`src/rtl/ps2_rx_deserializer_if.sv`:
```
// Receive-side bundle of the PS/2 deserializer: byte, strobes and busy flag.
// The deserializer drives it through the master modport; consumers use slave.
interface ps2_rx_deserializer_if;
  logic [7:0] received_data;
  logic       received_data_en;
  logic       parity_err;
  logic       frame_err;
  logic       busy;

  modport master (
    output received_data,
    output received_data_en,
    output parity_err,
    output frame_err,
    output busy
  );

  modport slave (
    input received_data,
    input received_data_en,
    input parity_err,
    input frame_err,
    input busy
  );
endinterface

```
`src/rtl/ps2_rx_deserializer.sv`:
```
// PS/2 device-to-host frame receiver: synchronizer, clock glitch filter, frame FSM.
// Define PS2_RX_PARITY_CHECK_EN to drop odd-parity failures and pulse parity_err.
module ps2_rx_deserializer #(
  parameter int FILTER_LEN     = 8,
  parameter int TIMEOUT_CYCLES = 50000
) (
  input  logic                  CLOCK,
  input  logic                  resetn,
  input  logic                  ps2_clk,
  input  logic                  ps2_dat,
  ps2_rx_deserializer_if.master bus
);

  localparam int FW = $clog2(FILTER_LEN + 1);
  localparam int TW = $clog2(TIMEOUT_CYCLES + 1);

  typedef enum logic [1:0] {IDLE, DATA, PARITY, STOP} state_t;

  logic          clk_s1_q, clk_s2_q, dat_s1_q, dat_s2_q;
  logic          filt_q, filt_d;
  logic [FW-1:0] flt_cnt_q, flt_cnt_d;
  logic          fall_q, fall_d;
  state_t        state_q, state_d;
  logic [2:0]    bit_cnt_q, bit_cnt_d;
  logic [7:0]    shift_q, shift_d;
  logic [TW-1:0] to_cnt_q, to_cnt_d;
  logic [7:0]    data_q, data_d;
  logic          data_en_q, data_en_d;
  logic          parity_err_q, parity_err_d;
  logic          frame_err_q, frame_err_d;
  logic          busy_q, busy_d;
  logic          timeout;
`ifdef PS2_RX_PARITY_CHECK_EN
  logic          par_q, par_d;
`endif

  // Filtered clock flips only after FILTER_LEN consecutive samples disagree with it.
  always_comb begin
    filt_d    = filt_q;
    flt_cnt_d = '0;
    if (clk_s2_q != filt_q) begin
      if (flt_cnt_q == FW'(FILTER_LEN - 1)) begin
        filt_d = clk_s2_q;
      end else begin
        flt_cnt_d = flt_cnt_q + FW'(1);
      end
    end
    fall_d = filt_q & ~filt_d;
  end

  assign timeout = (state_q != IDLE) && (to_cnt_q == TW'(TIMEOUT_CYCLES - 1));

  always_comb begin
    state_d      = state_q;
    bit_cnt_d    = bit_cnt_q;
    shift_d      = shift_q;
    data_d       = data_q;
    data_en_d    = 1'b0;
    parity_err_d = 1'b0;
    frame_err_d  = 1'b0;
`ifdef PS2_RX_PARITY_CHECK_EN
    par_d        = par_q;
`endif
    if (state_q == IDLE || fall_q) begin
      to_cnt_d = '0;
    end else begin
      to_cnt_d = to_cnt_q + TW'(1);
    end

    // A timeout takes priority over a fall arriving on the same cycle.
    if (timeout) begin
      state_d     = IDLE;
      frame_err_d = 1'b1;
      bit_cnt_d   = '0;
      shift_d     = '0;
    end else if (fall_q) begin
      case (state_q)
        IDLE: begin
          if (!dat_s2_q) begin
            state_d   = DATA;
            bit_cnt_d = '0;
          end
        end
        DATA: begin
          shift_d   = {dat_s2_q, shift_q[7:1]};
          bit_cnt_d = bit_cnt_q + 3'd1;
          if (bit_cnt_q == 3'd7) begin
            state_d = PARITY;
          end
        end
        PARITY: begin
`ifdef PS2_RX_PARITY_CHECK_EN
          par_d = dat_s2_q;
`endif
          state_d = STOP;
        end
        STOP: begin
          state_d = IDLE;
          if (dat_s2_q) begin
`ifdef PS2_RX_PARITY_CHECK_EN
            if (^{shift_q, par_q}) begin
              data_d    = shift_q;
              data_en_d = 1'b1;
            end else begin
              parity_err_d = 1'b1;
            end
`else
            data_d    = shift_q;
            data_en_d = 1'b1;
`endif
          end else begin
            frame_err_d = 1'b1;
          end
        end
        default: state_d = IDLE;
      endcase
    end
    busy_d = (state_d != IDLE);
  end

  // Sync flops and filtered clock reset to the idle-high bus level.
  always_ff @(posedge CLOCK or negedge resetn) begin
    if (!resetn) begin
      clk_s1_q     <= 1'b1;
      clk_s2_q     <= 1'b1;
      dat_s1_q     <= 1'b1;
      dat_s2_q     <= 1'b1;
      filt_q       <= 1'b1;
      flt_cnt_q    <= '0;
      fall_q       <= 1'b0;
      state_q      <= IDLE;
      bit_cnt_q    <= '0;
      shift_q      <= '0;
      to_cnt_q     <= '0;
      data_q       <= '0;
      data_en_q    <= 1'b0;
      parity_err_q <= 1'b0;
      frame_err_q  <= 1'b0;
      busy_q       <= 1'b0;
`ifdef PS2_RX_PARITY_CHECK_EN
      par_q        <= 1'b0;
`endif
    end else begin
      clk_s1_q     <= ps2_clk;
      clk_s2_q     <= clk_s1_q;
      dat_s1_q     <= ps2_dat;
      dat_s2_q     <= dat_s1_q;
      filt_q       <= filt_d;
      flt_cnt_q    <= flt_cnt_d;
      fall_q       <= fall_d;
      state_q      <= state_d;
      bit_cnt_q    <= bit_cnt_d;
      shift_q      <= shift_d;
      to_cnt_q     <= to_cnt_d;
      data_q       <= data_d;
      data_en_q    <= data_en_d;
      parity_err_q <= parity_err_d;
      frame_err_q  <= frame_err_d;
      busy_q       <= busy_d;
`ifdef PS2_RX_PARITY_CHECK_EN
      par_q        <= par_d;
`endif
    end
  end

  assign bus.received_data    = data_q;
  assign bus.received_data_en = data_en_q;
  assign bus.parity_err       = parity_err_q;
  assign bus.frame_err        = frame_err_q;
  assign bus.busy             = busy_q;

endmodule

```
`src/flat_wrapper.sv`:
```
// flat-port wrapper written by rule: the top's interface ports become plain ports
module ps2_rx_deserializer_flat 
#(
  parameter int FILTER_LEN     = 8,
  parameter int TIMEOUT_CYCLES = 50000
)
  (CLOCK, resetn, ps2_clk, ps2_dat, bus_received_data, bus_received_data_en, bus_parity_err, bus_frame_err, bus_busy);
  ps2_rx_deserializer_if bus_i ();
  input  logic CLOCK;
  input  logic resetn;
  input  logic ps2_clk;
  input  logic ps2_dat;
  output wire logic [$bits(bus_i.received_data)-1:0] bus_received_data;
  output wire logic [$bits(bus_i.received_data_en)-1:0] bus_received_data_en;
  output wire logic [$bits(bus_i.parity_err)-1:0] bus_parity_err;
  output wire logic [$bits(bus_i.frame_err)-1:0] bus_frame_err;
  output wire logic [$bits(bus_i.busy)-1:0] bus_busy;
  assign bus_received_data = bus_i.received_data;
  assign bus_received_data_en = bus_i.received_data_en;
  assign bus_parity_err = bus_i.parity_err;
  assign bus_frame_err = bus_i.frame_err;
  assign bus_busy = bus_i.busy;
  ps2_rx_deserializer #(.FILTER_LEN(FILTER_LEN), .TIMEOUT_CYCLES(TIMEOUT_CYCLES)) u_core (.CLOCK(CLOCK), .resetn(resetn), .ps2_clk(ps2_clk), .ps2_dat(ps2_dat), .bus(bus_i));
endmodule
```
`config.mk`:
```
export PLATFORM = ihp-sg13g2
export DESIGN_NAME = ps2_rx_deserializer_flat
export DESIGN_NICKNAME = d
export VERILOG_FILES = /design/src/rtl/ps2_rx_deserializer_if.sv /design/src/rtl/ps2_rx_deserializer.sv /design/src/flat_wrapper.sv
export SDC_FILE = /design/constraint.sdc
export NUM_CORES = 1
export LEC_CHECK = 0
export BUFFER_PORTS_ARGS = -buffer_cell sg13g2_buf_2
export CORE_MARGIN = 20
export CORE_UTILIZATION = 55
export DETAILED_ROUTE_END_ITERATION = 8
export PLACE_DENSITY = 0.85
export SETUP_SLACK_MARGIN = 0.4
export SYNTH_ARGS = -nofsm -noshare
export SYNTH_HDL_FRONTEND = slang
export SYNTH_SLANG_ARGS = --single-unit
```
`constraint.sdc`:
```
create_clock -name CLOCK -period 3.1 [get_ports CLOCK]
set_input_delay 0.62 -clock CLOCK [delete_from_list [all_inputs] [get_ports CLOCK]]
set_output_delay 0.62 -clock CLOCK [all_outputs]
set_load 0.01 [all_outputs]
```
==> results of run 1 <==
==> sequential cells by signal, summed over array words and instances, names as in the netlist, 2 cells and up <==
register / count
u_core.shift_q: 8
u_core.state_q: 2
u_core.to_cnt_q: 16
u_core.bit_cnt_q: 3
u_core.bus.received_data: 8
u_core.flt_cnt_q: 4
==> path summary, 6_finish.rpt <==
check | slack (ps) | cells after the start | start | endpoint
worst min register to register | 200 | 0 | u_core.dat_s1_q$_DFF_PN1_ | u_core.dat_s2_q$_DFF_PN1_
worst max register to register | 1600 | 6 | u_core.to_cnt_q[12]$_DFF_PN0_ | u_core.bus.received_data[0]$_DFFE_PN0P_
min in group asynchronous | 610 | 1 | resetn | u_core.flt_cnt_q[3]$_DFF_PN0_
worst min-delay path | 200 | 0 | u_core.dat_s1_q$_DFF_PN1_ | u_core.dat_s2_q$_DFF_PN1_
worst max-delay path | 1600 | 6 | u_core.to_cnt_q[12]$_DFF_PN0_ | u_core.bus.received_data[0]$_DFFE_PN0P_
max in group asynchronous | 1780 | 4 | resetn | u_core.bus.busy$_DFF_PN0_
==> where the power goes <==
part	switching (mW)	internal [mW]
logic	0.0293	0.0219
registers	0.0184	0.910
clock network	0.130	0.113
==> cells in the mapped netlist <==
cell / count / area (um^2)
or3_1: 1 / 12.7
dfrbpq_1: 50 / 2450
o21ai_1: 13 / 118
nor2b_1: 4 / 36.3
or2_1: 1 / 9.07
xnor2_1: 8 / 116
xor2_1: 10 / 145
a22oi_1: 2 / 21.7
buf_1: 6 / 43.5
and4_1: 3 / 43.5
tielo: 1 / 7.26
nor4_1: 1 / 10.9
buf_2: 1 / 9.07
inv_1: 8 / 43.5
a21oi_1: 10 / 90.7
nand3_1: 8 / 72.6
nor3_1: 2 / 18.1
nand2_1: 19 / 138
mux2_1: 9 / 163
nand2b_1: 4 / 36.3
nor4_2: 2 / 43.5
nor2_1: 29 / 210
and2_1: 3 / 27.2
nand4_1: 6 / 65.3
buf_8: 1 / 23.6
==> stage by stage <==
stage | area (um^2) | hold WS [ps] | total power, mW | utilization
after floorplan | 3960 | 184 | 0.968 | -
after global placement | 4120 | 184 | 0.990 | 0.615
after detailed placement | 4120 | 187 | 0.992 | 0.615
after CTS | 4290 | 206 | 1.23 | 0.639
after global routing | 4290 | 212 | 1.26 | 0.639
final | 4290 | 205 | 1.22 | 0.639
==> kinds of logic after synthesis <==
kind of cell / count (synthesis)
muxes: 9
and+or+nand+nor: 83
buffers and inverters: 16
AOI/OAI and AO/OA: 25
xor gates and xnor gates: 18
DFF: 50
other: 1
==> layer usage <==
| metal | vias to the layer above | share of wire | global-route usage |
|---|---|---|---|
| Metal5 | - | 0 | 0 |
| Metal4 | 0 | 0.013 | 0 |
| Metal3 | 13 | 0.46 | 0.0751 |
| Metal2 | 609 | 0.53 | 0.116 |
| Metal1 | 786 | - | - |
==> layout make-up <==
class | count | area [um^2] | share of cell area
clock inverters | 6 | 32.7 | 0.00762
flip-flops and latches | 50 | 2450 | 0.572
inverters | 8 | 43.5 | 0.0102
repair buffers | 30 | 243 | 0.0567
tie cells | 1 | 7.26 | 0.00169
clock buffers | 9 | 131 | 0.0305
multi-input cells | 135 | 1380 | 0.322
==> worst max-delay path, delay by kind of cell (launching register included) <==
kind / cells / cell delay (ps)
buffers and inverters: 1 / 200
DFF: 1 / 220
and+or+nand+nor: 4 / 770
muxes: 1 / 200
==> impl_metrics.json, run 1 <==
{
  "final_layout_size_suffix_gt1_frac": 0.105,
  "slowest_delay_ps": 250,
  "syn_to_final_growth_pct": 8.35,
  "portBuffers": 14,
  "cts_buffers": 9,
  "row_count": 21,
  "layout.cells.non_filler": 239,
  "setup_viol": 0,
  "nNetsFinal": 239,
  "nFillCells": 329,
  "final_common_cell": "dfrbpq_1",
  "seq_area_frac_synth": 0.619,
  "yosys.area_share.simple": 0.183,
  "maxSlewViolCount": 0,
  "syn_avg_cell_area_um2": 19.6,
  "grt_pass1_vias": 1422,
  "diodes": 0,
  "die_area_um2": 15600,
  "synth_fp_nets": 206,
  "peakVddDrop_mv": 3.05,
  "drc": 0,
  "post-route-min-period_ps": 1500,
  "detail-route-antenna-nets": 0,
  "wl_metal3_um": 2260,
  "antenna_found_initial": 0,
  "grt_max_degree": 9,
  "cts_hold_buf": 0,
  "place_inst": 224,
  "track_usage": 0.0466,
  "metal2_length_um": 2590,
  "clk_latency_ps": 230,
  "dieHeight_um": 125,
  "synth_compound_area_frac": 0.0582,
  "cp_max_fo": 8,
  "synth-xor-area-share": 0.0661,
  "cts_resized": 0,
  "clock_sinks": 50,
  "synthCells": 202,
  "grt_overflow": 0,
  "post-route-period-util": 0.484,
  "critPathKind": "flip-flop to flip-flop",
  "maxCapViolations": 0,
  "vias": 1408,
  "cp-start-kind": "flip-flop",
  "dp_hpwl_um": 3720,
  "wl_um": 4910,
  "fin_skew_ps": 2.60,
  "layout_common_cells": "dfrbpq_1 (50), nor2_1 (29), nand2_1 (19)",
  "cts_tree": "built",
  "power_density_nw_per_um2": 285,
  "die_width_um": 125,
  "htree_levels": 3,
  "hold_viol_final": 0,
  "wl_per_cell_um": 20.5,
  "pin_count": 16,
  "postCtsSetupBuffers": 0,
  "clock.fmax_mhz": 666,
  "place_worst_setup_slack_ps": 1520,
  "firstDrtPassIters": 4,
  "worst_slack_ps": 1600,
  "arrival_ps": 1610,
  "tap_cells": 0,
  "core-area_um2": 6710,
  "ys_warn_count": 1,
  "route.metal4.wl_um": 63,
  "cts_buffer_depth": 2,
  "hp-class": "flip-flop to flip-flop",
  "leakage_nw": 170,
  "outcome": "complete, no violations",
  "syn_area_um2": 3960,
  "crit_top_cell": "nor4_2",
  "drv_fanout": 0,
  "end_kind": "flip-flop",
  "drtIter0Drc": 43,
  "cp_slowest_cell": "nor4_2",
  "crit_required_ps": 3210,
  "clk_pin_slew_ps": 50,
  "synth_comb_area_leader": "simple AND/OR/NAND/NOR gates",
  "fin_setup_tns_ps": 0,
  "grt_pass1_wl_um": 8170,
  "cts-root-buf": "buf_4",
  "max_slew.worst_pin.slew_ps": 231,
  "max-slew-margin-rel": 0.908,
  "via_per_inst": 5.89,
  "synth_seq_cells": 50,
  "start_util": 0.590,
  "synthMuxAreaShare": 0.0413,
  "cp_cell_sequence": "nor4_2 > nand4_1 > nor4_2 > or3_1 > buf_1 > mux2_1",
  "ys_types": 25,
  "rsz0062_at_grt": "no",
  "gp_congestion": 0.473
}
Note: power is estimated with default switching activity, not from simulation.
==> run 2, diff against run 1 <==
Settings changed: ABC_AREA set to 1.
Clock period 3.1 ns to 1.49 ns, I/O delays scaled along.
==> run 2 against run 1 <==
  * Wire length is 33% higher
  * Utilization is 7.4 points higher
  * Clock power rose by 120%
  * Critical path type unchanged
  * Critical endpoint is now u_core.to_cnt_q[14]$_DFF_PN0_
  * Largest cell class unchanged
  * Largest power group unchanged
==> impl_metrics.json, run 2 <==
{
  "htree_levels": 3,
  "busiest_layer": "Metal2",
  "firstDrtPassIters": 4,
  "start_util": 0.581,
  "final_common_cell": "dfrbpq_1",
  "post-route-min-period_ps": 1410,
  "crit_path_start": "u_core.to_cnt_q[0]$_DFF_PN0_",
  "crit_top_cell": "nor3_2",
  "hold_ws_ps": 175,
  "nFillCells": 288,
  "place_inst": 243,
  "grt_overflow": 0,
  "use_metal3": 0.0729,
  "max_slew.worst_pin.slew_ps": 219,
  "wl_metal3_um": 2460,
  "cp_slowest_cell": "dfrbpq_2",
  "row_count": 21,
  "dpl_cell_area_um2": 4040,
  "wl_um": 6540,
  "power_density_nw_per_um2": 553,
  "portBuffers": 14,
  "synthTopCellsByCount": "dfrbpq_1 (50), nor2_1 (49), inv_1 (31)",
  "diodes": 0,
  "rr_startpoint": "u_core.to_cnt_q[0]$_DFF_PN0_",
  "clk_latency_ps": 230,
  "post-route-period-util": 0.947,
  "ys_types": 21,
  "cts_tree": "built",
  "clock.fmax_mhz": 709,
  "grtUsagemetal4": 0,
  "metal2_length_um": 3810,
  "cp-start-kind": "flip-flop",
  "largest-register": "u_core.to_cnt_q",
  "syn_area_um2": 3830,
  "pin_count": 16,
  "track_usage": 0.0528,
  "stdcell_area_um2": 4700,
  "dp_hpwl_um": 3940,
  "cts_buffer_depth": 2,
  "synthCells": 220,
  "drv_fanout": 0,
  "syn_to_final_growth_pct": 22.6,
  "clk_pin_slew_ps": 50,
  "worst_slack_ps": 79.4,
  "hold_viol_final": 0,
  "leakage_nw": 150,
  "synth.top_cell.area_share": 0.640,
  "critPathKind": "flip-flop to flip-flop",
  "dieHeight_um": 123,
  "die_area_um2": 15200,
  "cts_buffers": 9,
  "hold_start": "ps2_dat",
  "final_layout_size_suffix_gt1_frac": 0.283,
  "max-slew-margin-rel": 0.913,
  "route.metal4.wl_um": 273,
  "grt_max_degree": 9,
  "cts-root-buf": "buf_4",
  "synth_seq_cells": 50,
  "grt_pass1_wl_um": 9100,
  "maxCapViolations": 0,
  "synth.most_common_cell": "dfrbpq_1",
  "cts_hold_buf": 0,
  "synth_fp_nets": 224,
  "largest_reg_flops": 16,
  "rsz0062_at_grt": "yes",
  "slowest_delay_ps": 200,
  "hp-class": "input pin to flip-flop",
  "outcome": "complete, no violations",
  "synth_ff_type": "dfrbpq_1",
  "drc": 0,
  "peakVddDrop_mv": 3.43,
  "clock_sinks": 50,
  "synth_area_leaders": "dfrbpq_1 (64%), nor2_1 (9.3%), a21oi_1 (5.4%)",
  "cp_cell_sequence": "nand2_2 > nor3_2 > nand4_1 > buf_1 > nor3_2 > nand4_1 > nor3_2 > buf_1 > o21ai_1 > nor2b_1",
  "detail-route-antenna-nets": 0,
  "gp_congestion": 0.490,
  "maxSlewViolCount": 0,
  "fin_setup_tns_ps": 0,
  "crit_required_ps": 1600,
  "via_per_inst": 5.97,
  "antenna_found_initial": 0,
  "tap_cells": 0,
  "core-area_um2": 6590,
  "grt_pass1_vias": 1526,
  "vias": 1690,
  "ys_warn_count": 1,
  "drtIter0Drc": 64,
  "wl_per_cell_um": 23.1,
  "seq_area_frac_synth": 0.640,
  "layout_common_cells": "dfrbpq_1 (48), inv_1 (32), nor2_1 (30)",
  "nNetsFinal": 283,
  "arrival_ps": 1520,
  "synth_top_cell_by_area": "dfrbpq_1",
  "fin_skew_ps": 3.52,
  "layout.cells.non_filler": 283,
  "setup_viol": 0,
  "syn_avg_cell_area_um2": 17.4,
  "end_kind": "flip-flop",
  "grtUsagemetal2": 0.148,
  "die_width_um": 123,
  "cp_max_fo": 4,
  "place_worst_setup_slack_ps": 69.1
}
-- run 2: changes by cell type in the layout (fill, tap and decap cells not counted), sizes merged, moves of 6 or more --
cell,previous run,this run
nand2,19,13
xor2,10,0
o21ai,13,7
inv,14,37
a21oi,10,23
buf,39,62
xnor2,8,1
nor2,29,49
mux2,9,2
nor3,2,20
-- run 2: area by class of cell --
class | instances | area (um^2) | area share
Sequential cell | 50 | 2450 | 0.522
Multi-Input combinational cell | 133 | 1310 | 0.278
Timing Repair Buffer | 53 | 586 | 0.125
Inverter | 31 | 181 | 0.0386
Clock buffer | 9 | 131 | 0.0278
Clock inverter | 6 | 32.7 | 0.00695
Tie cell | 1 | 7.26 | 0.00154
-- run 2: through the flow --
| stage | utilization | power, mW |
|---|---|---|
| after floorplan | - | 2.03 |
| after global placement | 0.612 | 2.08 |
| after detailed placement | 0.612 | 2.09 |
| after CTS | 0.659 | 2.60 |
| after global routing | 0.713 | 2.68 |
| final | 0.713 | 2.60 |
-- run 2: routing by layer --
layer   vias to the layer above  share of wire
Metal5                        -              0
Metal4                        0          0.042
Metal3                       48           0.38
Metal2                      773           0.58
Metal1                      869              -
-- run 2: logic make-up after synthesis --
family,share of synthesized area
compound gates,0.0772
xor+xnor,0.00379
buf+inv,0.0535
flops,0.640
mux,0.00947
other cells,0.00189
simple gates,0.215
-- run 2: timing repair --
item / CTS / global route
setup buffers: 15 / 10
pin swaps: 4 / 9
endpoints found under the setup margin: 28 / 40
resized for setup: 8 / 47
gates cloned: 0 / 0
-- run 2: power breakdown --
group	total (mW)	switching [mW]	internal (mW)
Combinational	0.148	0.0948	0.0527
Sequential	1.93	0.0264	1.90
Clock	0.525	0.290	0.235
-- run 2: worst max-delay path: cells and delay by family (launching register included) --
kind	cells	cell delay, ps
simple gates	7	810
flops	1	200
buf+inv	2	230
compound gates	1	60
-- run 2: path summary, 6_finish.rpt --
check	cells past startpoint	slack [ps]	to
worst max-delay path	10	80	u_core.to_cnt_q[14]$_DFF_PN0_
worst min-delay path	2	170	u_core.dat_s1_q$_DFF_PN1_
worst max register to register	10	80	u_core.to_cnt_q[14]$_DFF_PN0_
worst min register to register	0	200	u_core.dat_s2_q$_DFF_PN1_
max in group asynchronous	3	760	u_core.to_cnt_q[4]$_DFF_PN0_
min in group asynchronous	1	300	u_core.bit_cnt_q[2]$_DFFE_PN0P_
